`config.mk`:
```
export PLATFORM = ihp-sg13g2
export DESIGN_NAME = piece_row_streamer_flat
export DESIGN_NICKNAME = d
export VERILOG_FILES = /design/src/rtl/piece_pkg.sv /design/src/rtl/piece_row_streamer_if.sv /design/src/rtl/piece_shape_lookup.sv /design/src/rtl/piece_row_streamer.sv /design/src/flat_wrapper.sv
export SDC_FILE = /design/constraint.sdc
export NUM_CORES = 1
export LEC_CHECK = 0
export ABC_AREA = 1
export BUFFER_PORTS_ARGS = -buffer_cell sg13g2_buf_2
export CAP_MARGIN = 20
export CORE_MARGIN = 20
export CORE_UTILIZATION = 63
export DETAILED_ROUTE_END_ITERATION = 8
export PLACE_DENSITY = 0.88
export SETUP_SLACK_MARGIN = 0.1
export SLEW_MARGIN = 5
export SYNTH_ARGS = -nofsm -noshare
export SYNTH_HDL_FRONTEND = slang
export SYNTH_SLANG_ARGS = --single-unit
```
`constraint.sdc`:
```
create_clock -name clk -period 2.55 [get_ports clk]
set_input_delay 0 -clock clk [delete_from_list [all_inputs] [get_ports clk]]
set_output_delay 0 -clock clk [all_outputs]
set_load 0.005 [all_outputs]
```
`src/rtl/piece_pkg.sv`:
```
// Tetromino shape/colour tables and shared types for the piece row streamer.
// Shape rows are nibbles with the MSB at piece-grid column 0.
package piece_pkg;

  typedef enum logic [2:0] {
    PIECE_I, PIECE_J, PIECE_L, PIECE_O, PIECE_S, PIECE_T, PIECE_Z, PIECE_NONE
  } piece_id_t;

  typedef enum logic [1:0] {ST_IDLE, ST_STREAM, ST_DONE} state_t;

  typedef struct packed {
    piece_id_t  id;
    logic [1:0] rot;
  } piece_key_t;

  // [id][rot][row]
  localparam logic [3:0] SHAPE_TAB [8][4][4] = '{
    '{'{4'hF,4'h0,4'h0,4'h0}, '{4'h2,4'h2,4'h2,4'h2}, '{4'hF,4'h0,4'h0,4'h0}, '{4'h2,4'h2,4'h2,4'h2}},
    '{'{4'h4,4'h7,4'h0,4'h0}, '{4'h2,4'h2,4'h6,4'h0}, '{4'h0,4'h7,4'h1,4'h0}, '{4'h3,4'h2,4'h2,4'h0}},
    '{'{4'h1,4'h7,4'h0,4'h0}, '{4'h6,4'h2,4'h2,4'h0}, '{4'h0,4'h7,4'h4,4'h0}, '{4'h2,4'h2,4'h3,4'h0}},
    '{'{4'h6,4'h6,4'h0,4'h0}, '{4'h6,4'h6,4'h0,4'h0}, '{4'h6,4'h6,4'h0,4'h0}, '{4'h6,4'h6,4'h0,4'h0}},
    '{'{4'h3,4'h6,4'h0,4'h0}, '{4'h4,4'h6,4'h2,4'h0}, '{4'h3,4'h6,4'h0,4'h0}, '{4'h4,4'h6,4'h2,4'h0}},
    '{'{4'h2,4'h7,4'h0,4'h0}, '{4'h2,4'h6,4'h2,4'h0}, '{4'h0,4'h7,4'h2,4'h0}, '{4'h2,4'h3,4'h2,4'h0}},
    '{'{4'h6,4'h3,4'h0,4'h0}, '{4'h1,4'h3,4'h2,4'h0}, '{4'h6,4'h3,4'h0,4'h0}, '{4'h1,4'h3,4'h2,4'h0}},
    '{'{4'h0,4'h0,4'h0,4'h0}, '{4'h0,4'h0,4'h0,4'h0}, '{4'h0,4'h0,4'h0,4'h0}, '{4'h0,4'h0,4'h0,4'h0}}
  };

  localparam logic [2:0] COLOUR_TAB [8] = '{3'd3, 3'd1, 3'd7, 3'd6, 3'd2, 3'd5, 3'd4, 3'd0};

  // Bit k set when grid row k of the shape has any occupied cell.
  function automatic logic [3:0] row_mask(piece_id_t id, logic [1:0] rot);
    row_mask = 4'h0;
    for (int k = 0; k < 4; k++) row_mask[k] = |SHAPE_TAB[id][rot][k];
  endfunction

endpackage

```
`src/rtl/piece_row_streamer_if.sv`:
```
// Request and row-stream bundle between game controller, streamer and board logic.
// master = controller/board side, slave = streamer.
interface piece_row_streamer_if #(
  parameter int BOARD_W = 10,
  parameter int XW      = 5,
  parameter int YW      = 6
);
  logic                  req_valid;
  logic                  req_ready;
  logic [2:0]            req_id;
  logic [1:0]            req_rot;
  logic signed [XW-1:0]  req_x;
  logic signed [YW-1:0]  req_y;
  logic                  out_valid;
  logic                  out_ready;
  logic [BOARD_W-1:0]    out_row;
  logic signed [YW-1:0]  out_y;
  logic [2:0]            out_rgb;
  logic                  out_last;
  logic                  done;
  logic                  oob_left;
  logic                  oob_right;
  logic                  oob_bottom;

  modport master (
    output req_valid, req_id, req_rot, req_x, req_y, out_ready,
    input  req_ready, out_valid, out_row, out_y, out_rgb, out_last,
           done, oob_left, oob_right, oob_bottom
  );

  modport slave (
    input  req_valid, req_id, req_rot, req_x, req_y, out_ready,
    output req_ready, out_valid, out_row, out_y, out_rgb, out_last,
           done, oob_left, oob_right, oob_bottom
  );
endinterface

```
`src/rtl/piece_shape_lookup.sv`:
```
// Combinational (id, rot, row) -> shape nibble and colour.
// Latency: 0 cycles. Backpressure: none (pure lookup).
module piece_shape_lookup
  import piece_pkg::*;
(
  input  piece_id_t  id,
  input  logic [1:0] rot,
  input  logic [1:0] row,
  output logic [3:0] bits,
  output logic [2:0] rgb
);
  assign bits = SHAPE_TAB[id][rot][row];
  assign rgb  = COLOUR_TAB[id];
endmodule

```
`src/rtl/piece_row_streamer.sv`:
```
// Streams a piece's rows as board-aligned bitmaps, then pulses done with oob flags.
// Latency: first row 1 cycle after accept; outputs held while out_valid && !out_ready.
// PIECE_STREAM_SKIP_EMPTY_EN: skip all-zero grid rows (empty piece goes straight to done).
module piece_row_streamer
  import piece_pkg::*;
#(
  parameter int BOARD_W = 10,
  parameter int BOARD_H = 20,
  parameter int XW      = 5,
  parameter int YW      = 6
) (
  input  logic               clk,
  input  logic               reset,
  piece_row_streamer_if.slave bus
);
  localparam int W = ((XW > YW) ? XW : YW) + 1;

  state_t               state;
  piece_key_t           lat_key, sel_key;
  logic signed [XW-1:0] lat_x, sel_x;
  logic signed [YW-1:0] lat_y, sel_y;
  logic [1:0]           idx, nidx, first_idx, last_idx, next_idx;
  logic [3:0]           mask, grid_bits;
  logic [2:0]           grid_rgb;
  logic                 accept, hs, load;
  logic [BOARD_W-1:0]   row_bits;
  logic                 row_l, row_r, row_b;
  logic                 cur_l, cur_r, cur_b;
  logic signed [W-1:0]  brow;

  assign accept = (state == ST_IDLE) && bus.req_valid;
  assign hs     = (state == ST_STREAM) && bus.out_valid && bus.out_ready;
  assign load   = (accept && (mask != 4'h0)) || (hs && !bus.out_last);

  // On the accept cycle look at the incoming request so the first row can be registered.
  always_comb begin
    sel_key = lat_key;
    sel_x   = lat_x;
    sel_y   = lat_y;
    if (accept) begin
      sel_key = '{id: piece_id_t'(bus.req_id), rot: bus.req_rot};
      sel_x   = bus.req_x;
      sel_y   = bus.req_y;
    end
  end

`ifdef PIECE_STREAM_SKIP_EMPTY_EN
  assign mask = row_mask(sel_key.id, sel_key.rot);
`else
  assign mask = 4'hF;
`endif

  always_comb begin
    first_idx = 2'd0;
    last_idx  = 2'd0;
    next_idx  = idx;
    for (int k = 3; k >= 0; k--) if (mask[k]) first_idx = 2'(k);
    for (int k = 0; k < 4; k++) if (mask[k]) last_idx = 2'(k);
    for (int k = 3; k >= 0; k--) if (mask[k] && (2'(k) > idx)) next_idx = 2'(k);
    nidx = accept ? first_idx : next_idx;
  end

  piece_shape_lookup u_lookup (
    .id  (sel_key.id),
    .rot (sel_key.rot),
    .row (nidx),
    .bits(grid_bits),
    .rgb (grid_rgb)
  );

  // Off-board columns are dropped and flagged; rows below the board are still emitted.
  always_comb begin
    logic signed [W-1:0] col;
    row_bits = '0;
    row_l    = 1'b0;
    row_r    = 1'b0;
    row_b    = 1'b0;
    col      = '0;
    brow     = W'(sel_y) + W'(nidx);
    for (int j = 0; j < 4; j++) begin
      if (grid_bits[3-j]) begin
        col = W'(sel_x) + W'(j);
        if (brow >= BOARD_H) row_b = 1'b1;
        if (col < 0) row_l = 1'b1;
        else if (col >= BOARD_W) row_r = 1'b1;
        else for (int c = 0; c < BOARD_W; c++) if (col == c) row_bits[c] = 1'b1;
      end
    end
  end

  always_ff @(posedge clk) begin
    if (reset) begin
      state          <= ST_IDLE;
      lat_key        <= '0;
      lat_x          <= '0;
      lat_y          <= '0;
      idx            <= '0;
      cur_l          <= 1'b0;
      cur_r          <= 1'b0;
      cur_b          <= 1'b0;
      bus.req_ready  <= 1'b1;
      bus.out_valid  <= 1'b0;
      bus.out_row    <= '0;
      bus.out_y      <= '0;
      bus.out_rgb    <= '0;
      bus.out_last   <= 1'b0;
      bus.done       <= 1'b0;
      bus.oob_left   <= 1'b0;
      bus.oob_right  <= 1'b0;
      bus.oob_bottom <= 1'b0;
    end else begin
      bus.done <= 1'b0;
      case (state)
        ST_IDLE: begin
          if (accept) begin
            lat_key        <= sel_key;
            lat_x          <= sel_x;
            lat_y          <= sel_y;
            bus.req_ready  <= 1'b0;
            bus.oob_left   <= 1'b0;
            bus.oob_right  <= 1'b0;
            bus.oob_bottom <= 1'b0;
            if (mask == 4'h0) begin
              state    <= ST_DONE;
              bus.done <= 1'b1;
            end else begin
              state <= ST_STREAM;
            end
          end
        end
        ST_STREAM: begin
          if (hs) begin
            bus.oob_left   <= bus.oob_left   | cur_l;
            bus.oob_right  <= bus.oob_right  | cur_r;
            bus.oob_bottom <= bus.oob_bottom | cur_b;
            if (bus.out_last) begin
              state         <= ST_DONE;
              bus.done      <= 1'b1;
              bus.out_valid <= 1'b0;
              bus.out_last  <= 1'b0;
            end
          end
        end
        ST_DONE: begin
          state         <= ST_IDLE;
          bus.req_ready <= 1'b1;
        end
        default: state <= ST_IDLE;
      endcase
      if (load) begin
        idx           <= nidx;
        bus.out_valid <= 1'b1;
        bus.out_row   <= row_bits;
        bus.out_y     <= YW'(brow);
        bus.out_rgb   <= grid_rgb;
        bus.out_last  <= (nidx == last_idx);
        cur_l         <= row_l;
        cur_r         <= row_r;
        cur_b         <= row_b;
      end
    end
  end
endmodule
```
`src/flat_wrapper.sv`:
```
// flat-port wrapper written by rule: the top's interface ports become plain ports
module piece_row_streamer_flat import piece_pkg::*;
#(
  parameter int BOARD_W = 10,
  parameter int BOARD_H = 20,
  parameter int XW      = 5,
  parameter int YW      = 6
)
  (clk, reset, bus_req_valid, bus_req_id, bus_req_rot, bus_req_x, bus_req_y, bus_out_ready, bus_req_ready, bus_out_valid, bus_out_row, bus_out_y, bus_out_rgb, bus_out_last, bus_done, bus_oob_left, bus_oob_right, bus_oob_bottom);
  piece_row_streamer_if #(.BOARD_W(BOARD_W), .XW(XW), .YW(YW)) bus_i ();
  input  logic clk;
  input  logic reset;
  input wire logic [$bits(bus_i.req_valid)-1:0] bus_req_valid;
  input wire logic [$bits(bus_i.req_id)-1:0] bus_req_id;
  input wire logic [$bits(bus_i.req_rot)-1:0] bus_req_rot;
  input wire logic [$bits(bus_i.req_x)-1:0] bus_req_x;
  input wire logic [$bits(bus_i.req_y)-1:0] bus_req_y;
  input wire logic [$bits(bus_i.out_ready)-1:0] bus_out_ready;
  output wire logic [$bits(bus_i.req_ready)-1:0] bus_req_ready;
  output wire logic [$bits(bus_i.out_valid)-1:0] bus_out_valid;
  output wire logic [$bits(bus_i.out_row)-1:0] bus_out_row;
  output wire logic [$bits(bus_i.out_y)-1:0] bus_out_y;
  output wire logic [$bits(bus_i.out_rgb)-1:0] bus_out_rgb;
  output wire logic [$bits(bus_i.out_last)-1:0] bus_out_last;
  output wire logic [$bits(bus_i.done)-1:0] bus_done;
  output wire logic [$bits(bus_i.oob_left)-1:0] bus_oob_left;
  output wire logic [$bits(bus_i.oob_right)-1:0] bus_oob_right;
  output wire logic [$bits(bus_i.oob_bottom)-1:0] bus_oob_bottom;
  assign bus_i.req_valid = bus_req_valid;
  assign bus_i.req_id = bus_req_id;
  assign bus_i.req_rot = bus_req_rot;
  assign bus_i.req_x = bus_req_x;
  assign bus_i.req_y = bus_req_y;
  assign bus_i.out_ready = bus_out_ready;
  assign bus_req_ready = bus_i.req_ready;
  assign bus_out_valid = bus_i.out_valid;
  assign bus_out_row = bus_i.out_row;
  assign bus_out_y = bus_i.out_y;
  assign bus_out_rgb = bus_i.out_rgb;
  assign bus_out_last = bus_i.out_last;
  assign bus_done = bus_i.done;
  assign bus_oob_left = bus_i.oob_left;
  assign bus_oob_right = bus_i.oob_right;
  assign bus_oob_bottom = bus_i.oob_bottom;
  piece_row_streamer #(.BOARD_W(BOARD_W), .BOARD_H(BOARD_H), .XW(XW), .YW(YW)) u_core (.clk(clk), .reset(reset), .bus(bus_i));
endmodule
```
==> results.md, run 1 <==
* Mean Syn Cell Area at 12.6 um2
* Gr ovfl total at 0
* H-Tree Depth at 3
* Later-pin clock latency in the skew report at 0.23 ns
* Clock Skews at 0.00555 ns
* Crit share post-route at 85.7%
* Largest net degree at the start of global routing at 9
* Outcome: finished, final reports clean
* Final net count at 582
* Clk sinks at 49
* Pwr Density at 272 nW/um2
* Fill cells at 403
* Post-CTS Resized at 0
* Drt drc at 0
* Final Hold Fails at 0
* Seq/Total Area, Yosys at 42.5%
* Vias per cell at 5.60
* Clk root buf: buf_4
* Metal3 routed WL at 4.78 mm
* IR drop worst, VDD at 2.84 mV
* Number of global-route vias before repair at 3059
* Vias at 3174
* Setup CP Type: flop to flop
* 1st-iter DRT viols at 220
* First-pass GRT wire length at 17.9 mm
* Metal4 Routed Length at 573 um
* First-pass detailed-route iteration total at 4
* Initial antenna violation count at 0
* Tap cell count at 0
* Ports at 46
* Total CTS buffers at 9
* Unrepaired setup endpoints after global routing: false
* Yosys reg bits at 49
* Area leader, netlist: dfrbpq_1
* Fraction of layout cells with a size suffix above 1 at 12.3%
* Largest cells by area after synthesis: dfrbpq_1, nand2_1, nor2_1
* Post-synthesis cell count at 449
* Max-fanout violation count at 0
* WL Metal2 at 5.65 mm
* Worst setup SP type: flop
* Critical path capture point type: flop
* Max-cap violations at 0
* P_leak at 151 nW
* Total track usage at 8.68%
* Post-DP Area at 6410 um2
* Die X-Extent at 135 um
* Routed WL per cell at 19.4 um
* Diode count at 0
* Req. time, crit path at 2.66 ns
* Area of the core at 8580 um2
* Crit-path max FO at 8
* Top Layer Used: Metal5
* Clock Pin Slew Worst Setup and Hold Paths at 0.05 ns
* Final setup vio count at 0
* Clk buf depth at 2
* Synthesized area at 5650 um2
* Worst Path Arrival at 2.30 ns
* Post-synth top area share at 42.5%
* Flop-to-flop setup slack at 0.37 ns
* Post-route minimum period at 2.18 ns
* Fmax at 458 MHz
* Area Overhead vs Synth at 17.5%
* Post-synth cell types at 25
* Post-route ant nets at 0
* Design area at 6640 um2
* Max-slew headroom at 79.9%
* Tightest Pin Transition at 0.505 ns
* Routed WL at 11.0 mm
* DPL Wire Length at 8.66 mm
* Yosys warning count at 1
* Count of pins over their slew limit at 0
* Die area at 18200 um2
* Starting Density at 65.9%
* Min-Delay Path Class: primary input to flop
* Sum of negative setup slack at 0 ns
* Gpl congestion at 0.500
* CTS tree: built
* Rows at 24
* IO Port Bufs at 45
* Die Ht at 135 um
[placed cells by master, fill, tap and decap left out]
master	instances
nand2_1	87
nor2_1	74
dfrbpq_1	49
tiehi	49
inv_1	48
o21ai_1	48
a21oi_1	48
buf_2	45
nand3_1	25
buf_1	23
nand2b_1	16
nor3_1	9
nor2b_1	9
buf_4	9
nor2_2	5
nand2_2	5
xnor2_1	3
dlygate4sd3_1	3
a22oi_1	2
inv_2	2
nand4_1	2
nand2b_2	2
nor2b_2	1
xor2_1	1
nor3_2	1
a21o_1	1
[synth_stat cells (all sizes together)]
master,n
a21o,1
a21oi,48
a22oi,2
buf,17
dfrbpq,49
inv,43
nand2,92
nand2b,18
nand3,25
nand4,2
nor2,79
nor2b,10
nor3,10
o21ai,48
tiehi,1
xnor2,3
xor2,1
[flip-flops by register name, summed over array words and instances (netlist names)]
register / count
u_core.bus.out_valid: 1
u_core.bus.oob_bottom: 1
u_core.cur_b: 1
u_core.bus.out_row: 10
u_core.lat_key: 5
u_core.bus.out_y: 6
u_core.bus.done: 1
u_core.bus.out_rgb: 3
u_core.idx: 2
u_core.bus.oob_left: 1
u_core.cur_l: 1
u_core.lat_x: 5
u_core.bus.req_ready: 1
u_core.bus.out_last: 1
u_core.lat_y: 6
u_core.state: 2
u_core.bus.oob_right: 1
u_core.cur_r: 1
[path summary, 6_finish.rpt]
check	from	to	cells past startpoint
worst min register to register	u_core.bus.oob_bottom	u_core.bus.oob_bottom	2
worst min-delay path	bus_req_y[3]	u_core.lat_y[3]	3
worst max-delay path	u_core.state[1]	u_core.bus.out_row[4]	15
worst max register to register	u_core.state[1]	u_core.bus.out_row[4]	15
[through the flow]
step / power [W] / hold WS (ns) / utilization [%] / cells / setup WS, ns
finish: 0.00181 / 0.0232 / 77.4 / 567 / 0.365
global route: 0.00190 / 0.0107 / 77.4 / 567 / 0.135
detailed placement: 0.00149 / 0.157 / 74.7 / 546 / 0.294
floorplan: 0.00139 / 0.155 / - / 497 / 0.953
CTS: 0.00181 / 0.0129 / 77.3 / 565 / 0.271
global placement: 0.00148 / 0.155 / 74.7 / 546 / 0.421
[what timing repair did]
item | in CTS | in global routing
endpoints found under the hold margin | 4 | 0
setup endpoints to repair | 0 | 7
setup buffers | 0 | 2
hold buffers | 3 | 0
[kinds of logic (layout without fill, tap and decap cells)]
family                 after synthesis  count (layout)  share of synthesized area [%]
flip-flops                          49              49                           42.5
buffers and inverters               60             130                           6.90
XOR/XNOR                             4               4                           1.03
AND/OR/NAND/NOR                    236             236                           33.5
AO/OA/AOI/OAI                       99              99                           16.0
other                                1              49                          0.128
[layer usage]
| metal | track usage [%] | vias up |
|---|---|---|
| Metal5 | 0 | - |
| Metal3 | 13.3 | 128 |
| Metal2 | 22.3 | 1382 |
| Metal4 | 0.237 | 4 |
| Metal1 | - | 1660 |
[critical path, stage by stage, from the launching register on]
cell      delay [ns]
dfrbpq_1        0.21
nor2_2          0.15
nand2_2         0.17
buf_1           0.16
buf_1           0.16
o21ai_1         0.36
nand2_2         0.14
nand2_2         0.07
nor2_1          0.04
nand2b_1        0.15
nor2_2          0.09
nand2b_2        0.09
o21ai_1         0.11
nand2_1         0.06
nor2b_1         0.08
nor2_1          0.05
[power by group]
group          total, W  switching, W  internal (W)
Clock          0.000317      0.000178      0.000138
Sequential      0.00112     0.0000173       0.00111
Combinational  0.000368      0.000244      0.000124
Total           0.00181      0.000439       0.00137
[cell type report]
cell class | count | area, um2 | area share (%)
multi-input cells | 339 | 2860 | 43.0
flip-flops and latches | 49 | 2400 | 36.1
repair buffers | 71 | 624 | 9.40
tie cells | 49 | 356 | 5.35
inverters | 43 | 238 | 3.58
clock buffers | 9 | 131 | 1.97
clock inverters | 7 | 38.1 | 0.574
Note: power is estimated with default switching activity, not from simulation.
==> run 2: changes to the inputs <==
==> constraint.sdc (replaced) <==
create_clock -name clk -period 2.55 [get_ports clk]
set_input_delay 0.765 -clock clk [delete_from_list [all_inputs] [get_ports clk]]
set_output_delay 0.765 -clock clk [all_outputs]
set_load 0.005 [all_outputs]
==> results.md, run 2 (synthesis gave the netlist of run 1 again) <==
* CP Cell Sequence: buf_2 > nand2_2 > buf_1 > buf_1 > nand2b_1 > o21ai_1 > nor2_2 > a21oi_1 > nor2_1 > nand2_1 > nor2_1 > nor2_1 > nor2_1 > nand3_1 > a21oi_1 (was nor2_2 > nand2_2 > buf_1 > buf_1 > o21ai_1 > nand2_2 > nand2_2 > nor2_1 > nand2b_1 > nor2_2 > nand2b_2 > o21ai_1 > nand2_1 > nor2b_1 > nor2_1)
* Final setup vio count at 0 (unchanged)
* Vias at 3187 (was 3174)
* Tightest Pin Transition at 0.289 ns (was 0.505 ns)
* Largest net degree at the start of global routing at 9 (unchanged)
* Post-route minimum period at 2.35 ns (was 2.18 ns)
* Clk buf depth at 2 (unchanged)
* Initial antenna violation count at 0 (unchanged)
* Most frequent CP cell: nor2_1 (was nand2_2)
* Setup CP Type: primary input to flop (was flop to flop)
* Clock Pin Slew Worst Setup and Hold Paths at 0.05 ns (about the same)
* CTS tree: built (unchanged)
* Total CTS buffers at 9 (unchanged)
* Crit share post-route at 92.0% (was 85.7%)
* IR drop worst, VDD at 3.35 mV (was 2.84 mV)
* Max-cap violations at 0 (unchanged)
* H-Tree Depth at 3 (unchanged)
* Total track usage at 8.64% (was 8.68%)
* Tap cell count at 0 (unchanged)
* Max-fanout violation count at 0 (unchanged)
* Design area at 6680 um2 (was 6640 um2)
* Outcome: finished, final reports clean (unchanged)
* Sum of negative setup slack at 0 ns (unchanged)
* Most common cell after layout, fill and taps aside: nand2_1 (unchanged)
* CTS Hold Bufs at 0 (was 3)
* Reg2reg start: u_core.state[1] (unchanged)
* Crit-path max FO at 8 (unchanged)
* Metal3 routed WL at 4.87 mm (was 4.78 mm)
* Min-Delay Path Class: flop to flop (was primary input to flop)
* Area Overhead vs Synth at 18.2% (was 17.5%)
* Largest registers: u_core.bus.out_row (10), u_core.bus.out_y (6), u_core.lat_y (6) (unchanged)
* Worst Path Arrival at 2.45 ns (was 2.30 ns)
* Unrepaired setup endpoints after global routing: true (was false)
* Largest stage delay on the critical path at 0.16 ns (was 0.36 ns)
* Hold Startpoint: u_core.bus.oob_left (was bus_req_y[3])
* Flop-to-flop setup slack at 0.45 ns (was 0.37 ns)
* Area of the core at 8580 um2 (unchanged)
* Largest register by flop count: u_core.bus.out_row (unchanged)
* Post-route ant nets at 0 (unchanged)
* Clk root buf: buf_4 (unchanged)
* Count of pins over their slew limit at 0 (unchanged)
* Starting Density at 65.9% (unchanged)
* Clock Skews at 0.00636 ns (was 0.00555 ns)
* Hold path depth at 2 (was 3)
* Critical path capture point type: flop (unchanged)
* Fraction of layout cells with a size suffix above 1 at 13.2% (was 12.3%)
* Most frequent cells in the layout: nand2_1, nor2_1, dfrbpq_1, tiehi (unchanged)
* Fill cells at 390 (was 403)
* Routed WL at 11.3 mm (was 11.0 mm)
* Vias per cell at 5.55 (was 5.60)
* Hold Path Sink: u_core.bus.oob_left (was u_core.lat_y[3])
* Die X-Extent at 135 um (unchanged)
* 1st-iter DRT viols at 276 (was 220)
* First-pass GRT wire length at 18.0 mm (was 17.9 mm)
* Ports at 46 (unchanged)
* Final Hold Fails at 0 (unchanged)
* Later-pin clock latency in the skew report at 0.24 ns (was 0.23 ns)
* First-pass detailed-route iteration total at 4 (unchanged)
* Req. time, crit path at 2.66 ns (about the same)
* Gr ovfl total at 0 (unchanged)
* DPL Wire Length at 8.84 mm (was 8.66 mm)
* Delay-heaviest family, CP: simple AND/OR/NAND/NOR gates (unchanged)
* Routed WL per cell at 19.7 um (was 19.4 um)
* Die Ht at 135 um (unchanged)
* Final net count at 589 (was 582)
* Diode count at 0 (unchanged)
* Slowest cell on crit path: buf_1 (was o21ai_1)
* Worst r2r path cells at 15 (unchanged)
* Pwr Density at 272 nW/um2 (about the same)
* Clk sinks at 49 (unchanged)
* P_leak at 152 nW (was 151 nW)
* Drt drc at 0 (unchanged)
* Number of global-route vias before repair at 3055 (was 3059)
* WL Metal2 at 5.78 mm (was 5.65 mm)
* Fmax at 426 MHz (was 458 MHz)
* WP buf/inv at 3 (was 2)
* Post-DP Area at 6480 um2 (was 6410 um2)
* Gpl congestion at 0.505 (was 0.500)
* Max FFs per register at 10 (unchanged)
* Metal4 Routed Length at 657 um (was 573 um)
* R2r endpoint: u_core.cur_b (was u_core.bus.out_row[4])
* Rows at 24 (unchanged)
* Worst setup SP type: primary input (was flop)
* Die area at 18200 um2 (unchanged)
* IO Port Bufs at 45 (unchanged)
* Max-slew headroom at 88.5% (was 79.9%)
[run 2: cell count changes in the layout (fill, tap and decap cells not counted), sizes merged]
cell	before	now
buf	77	87
dlygate4sd3	3	0
[run 2: power by group]
group	switching [W]	total (W)	internal, W
clock network	0.000176	0.000315	0.000138
logic	0.000251	0.000379	0.000128
registers	0.0000174	0.00113	0.00111
total	0.000445	0.00182	0.00137
[run 2: worst reg2reg max path: stages (launching register included)]
cell	delay, ns
dfrbpq_1	0.21
nor2_2	0.16
nand2_2	0.16
buf_1	0.16
buf_1	0.16
nand2b_1	0.07
o21ai_1	0.13
nor2_2	0.11
a21oi_1	0.14
nor2_1	0.16
nand2_1	0.12
nor2_1	0.10
nor2_1	0.05
nor2_1	0.10
nand3_1	0.10
a21oi_1	0.07
[run 2: through the flow]
step	setup WS (ns)	hold slack (ns)	power, W	cells	utilization [%]
after floorplan	0.377	0.269	0.00139	497	-
after global placement	0.0551	0.277	0.00149	555	75.5
after detailed placement	0.0266	0.280	0.00150	555	75.5
after CTS	0.203	0.294	0.00182	571	77.5
after global routing	0.0802	0.304	0.00190	574	77.9
final	0.204	0.294	0.00182	574	77.9
[run 2: cell type report]
type	instances	area (um2)	area share (%)
Clock buffer	9	131	1.95
Multi-Input combinational cell	339	2870	42.9
Sequential cell	49	2400	35.9
Inverter	43	240	3.58
Timing Repair Buffer	78	651	9.75
Tie cell	49	356	5.32
Clock inverter	7	38.1	0.570
[run 2: how the worst max path moves through the flow]
| stage | slack [ns] | depth (start not counted) | to | startpoint |
|---|---|---|---|---|
| floorplan | 0.38 | 18 | u_core.cur_b | bus_req_valid |
| global placement | 0.06 | 16 | u_core.bus.out_row[9] | bus_req_valid |
| detailed placement | 0.03 | 16 | u_core.bus.out_row[8] | bus_req_valid |
| CTS | 0.20 | 15 | u_core.cur_b | bus_req_valid |
| global route | 0.08 | 15 | u_core.cur_b | bus_req_valid |
| finish | 0.20 | 15 | u_core.cur_b | bus_req_valid |
[run 2: repair_timing]
item	in CTS	in global routing
endpoints found under the setup margin	0	11
setup buffers	0	3
gates resized for setup	0	4
[run 2: routing by layer]
layer   GRT usage [%]  vias up  part of all wire (%)
Metal3           13.1      123                    43
Metal1              -     1683                     -
Metal5              0        -                  0.14
Metal4          0.132        4                   5.8
Metal2           22.6     1377                    51
==> run 3: changes to the inputs <==
- ABC_AREA: 1 -> default
- CORE_UTILIZATION: 63 -> 64
==> results.md, run 3 <==
* Fill cells at 472 (was 390)
* Seq/Total Area, Yosys at 37.6% (was 42.5%)
* Fmax at 479 MHz (was 426 MHz)
* Area Overhead vs Synth at 10.9% (was 18.2%)
* Clk sinks at 49 (unchanged)
* First-pass detailed-route iteration total at 5 (was 4)
* Hold slack at 0.289 ns (was 0.294 ns)
* Crit share post-route at 81.8% (was 92.0%)
* Slowest cell on crit path: nand2_1 (was buf_1)
* Max-cap violations at 0 (unchanged)
* Area leader, netlist: dfrbpq_1 (unchanged)
* Most frequent cells in the layout: dfrbpq_1, tiehi, o21ai_1, buf_2, a21oi_1 (was nand2_1, nor2_1, dfrbpq_1, tiehi)
* Worst Path Arrival at 2.20 ns (was 2.45 ns)
* Largest stage delay on the critical path at 0.22 ns (was 0.16 ns)
* Largest cells by area after synthesis: dfrbpq_1, o21ai_1, a21oi_1 (was dfrbpq_1, nand2_1, nor2_1)
* P_leak at 172 nW (was 152 nW)
* H-Tree Depth at 3 (unchanged)
* Final Hold Fails at 0 (unchanged)
* Worst setup SP type: primary input (unchanged)
* Req. time, crit path at 2.66 ns (about the same)
* Clk buf depth at 2 (unchanged)
* Outcome: finished, final reports clean (unchanged)
* Initial antenna violation count at 0 (unchanged)
* Vias at 3547 (was 3187)
* Die area at 19600 um2 (was 18200 um2)
* Max FFs per register at 10 (unchanged)
* Yosys warning count at 1 (unchanged)
* Gpl congestion at 0.546 (was 0.505)
* Reg2reg start: u_core.lat_key[2] (was u_core.state[1])
* Pwr Density at 243 nW/um2 (was 272 nW/um2)
* Largest net degree at the start of global routing at 9 (unchanged)
* Mean Syn Cell Area at 14.2 um2 (was 12.6 um2)
* Die X-Extent at 140 um (was 135 um)
* Sum of negative setup slack at 0 ns (unchanged)
* Count leader, synth: dfrbpq_1 (was nand2_1)
* CTS tree: built (unchanged)
* Final std cells w/o fill at 557 (was 574)
* DPL Wire Length at 10.6 mm (was 8.84 mm)
* Clock Pin Slew Worst Setup and Hold Paths at 0.05 ns (about the same)
* Drt drc at 0 (unchanged)
* Sequential power share at 64.6% (was 61.9%)
* Ports at 46 (unchanged)
* IO Port Bufs at 45 (unchanged)
* Area of the core at 9390 um2 (was 8580 um2)
* Psw at 0.000377 W (was 0.000445 W)
* Post-route minimum period at 2.09 ns (was 2.35 ns)
* Total CTS buffers at 9 (unchanged)
* 1st-iter DRT viols at 331 (was 276)
* Post-synth top area share at 37.6% (was 42.5%)
* Gate power share at 16.9% (was 20.8%)
* Post-route ant nets at 0 (unchanged)
* Clock Skews at 0.00905 ns (was 0.00636 ns)
* CP Cell Sequence: buf_2 > nor2b_2 > nand2_1 > buf_1 > buf_1 > buf_1 > and4_1 > a22oi_1 > inv_1 > a221oi_1 > o21ai_1 (was buf_2 > nand2_2 > buf_1 > buf_1 > nand2b_1 > o21ai_1 > nor2_2 > a21oi_1 > nor2_1 > nand2_1 > nor2_1 > nor2_1 > nor2_1 > nand3_1 > a21oi_1)
* Clock Power Share at 18.5% (was 17.3%)
* Final setup vio count at 0 (unchanged)
* Min-Delay Path Class: flop to flop (unchanged)
* Fraction of layout cells with a size suffix above 1 at 12.7% (was 13.2%)
* Gr ovfl total at 0 (unchanged)
* Post-synth cell types at 38 (was 25)
* Final net count at 572 (was 589)
* Cell internal pwr at 0.00134 W (was 0.00137 W)
* Unrepaired setup endpoints after global routing: false (was true)
* Most frequent CP cell: buf_1 (was nor2_1)
* Diode count at 0 (unchanged)
* Synthesized area at 6380 um2 (was 5650 um2)
* Largest registers: u_core.bus.out_row (10), u_core.bus.out_y (6), u_core.lat_y (6) (unchanged)
* Setup CP Type: primary input to flop (unchanged)
* Routed WL per cell at 23.7 um (was 19.7 um)
* Crit path from: bus_req_valid (unchanged)
* Rows at 25 (was 24)
* Max-fanout violation count at 0 (unchanged)
* Total track usage at 9.26% (was 8.64%)
* First-pass GRT wire length at 20.8 mm (was 18.0 mm)
* Cell total after placement at 541 (was 555)
* Post-CTS Resized at 0 (unchanged)
* Routed WL at 13.2 mm (was 11.3 mm)
* Largest register by flop count: u_core.bus.out_row (unchanged)
* Clk root buf: buf_4 (unchanged)
* Synth cell count leaders: dfrbpq_1, o21ai_1, a21oi_1 (was nand2_1, nor2_1, dfrbpq_1)
* Post-synthesis cell count at 450 (was 449)
* IR drop worst, VDD at 2.47 mV (was 3.35 mV)
* Sw Share at 22.0% (was 24.4%)
* Die Ht at 140 um (was 135 um)
* Number of global-route vias before repair at 3463 (was 3055)
* Count of pins over their slew limit at 0 (unchanged)
* Starting Density at 67.9% (was 65.9%)
* Critical path capture point type: flop (unchanged)
* Later-pin clock latency in the skew report at 0.24 ns (about the same)
* Post-CTS Setup Inserts at 0 (unchanged)
* Crit-path max FO at 8 (unchanged)
* Prevailing post-synth register cell: dfrbpq_1 (unchanged)
* Hold Startpoint: u_core.bus.oob_bottom (was u_core.bus.oob_left)
* Max-slew headroom at 81.7% (was 88.5%)
* CTS Hold Bufs at 0 (unchanged)
* Tightest Pin Transition at 0.458 ns (was 0.289 ns)
* Yosys reg bits at 49 (unchanged)
* Tap cell count at 0 (unchanged)
* Vias per cell at 6.37 (was 5.55)
==> run 3: logic make-up (layout without fill, tap and decap cells) <==
kind of cell    Yosys count  count (layout)  share of synthesized area (%)
flops                    49              49                           37.6
xor+xnor                  7               7                           1.59
simple gates            194             194                           28.0
compound gates          130             130                           20.2
buf+inv                  61             120                           10.2
other cells               1              49                          0.114
mux                       8               8                           2.30
==> run 3: layout make-up <==
type / count / area [um2] / area share (%)
clock buffer: 9 / 131 / 1.85
clock inverter: 7 / 38.1 / 0.539
inverter: 19 / 111 / 1.56
multi-input combinational: 339 / 3320 / 46.9
sequential: 49 / 2400 / 33.9
tie: 49 / 356 / 5.03
timing repair buffer: 85 / 719 / 10.2
==> run 3: path summary, 6_finish.rpt <==
kind / cells after the start / end / slack (ns)
worst max register to register: 9 / u_core.bus.out_row[7] / 0.80
worst max-delay path: 11 / u_core.bus.out_row[1] / 0.46
worst min register to register: 2 / u_core.bus.oob_bottom / 0.29
worst min-delay path: 2 / u_core.bus.oob_bottom / 0.29
==> run 3: routing by layer <==
metal	part of all wire, %	wire length, um	global-route usage (%)	vias to the layer above
Metal3	47	6220	15.2	168
Metal4	5.7	752	0.0477	4
Metal1	-	-	-	1763
Metal2	47	6200	22.7	1612
Metal5	0.17	22	0	-
==> run 3: power by group through the flow <==
stage	clock [W]	combinational [W]	sequential, W
floorplan	0	0.000226	0.00111
CTS	0.000326	0.000283	0.00111
global placement	0	0.000276	0.00112
global route	0.000354	0.000316	0.00111
detailed placement	0	0.000281	0.00112
finish	0.000317	0.000290	0.00111
==> run 3: worst max-delay path, delay by kind of cell <==
family / cells / cell delay, ns
buffers and inverters: 5 / 0.57
and+or+nand+nor: 3 / 0.51
AOI/OAI and AO/OA: 3 / 0.35
==> run 3: metrics by stage <==
stage	cell area [um2]	total power, W	util, %	worst slack, ns
5_1_grt	7070	0.00178	75.3	0.418
4_1_cts	7070	0.00172	75.3	0.526
3_5_place_dp	6910	0.00141	73.5	0.271
2_1_floorplan	6730	0.00134	-	0.766
3_3_place_gp	6910	0.00140	73.5	0.339
6_report	7070	0.00172	75.3	0.463
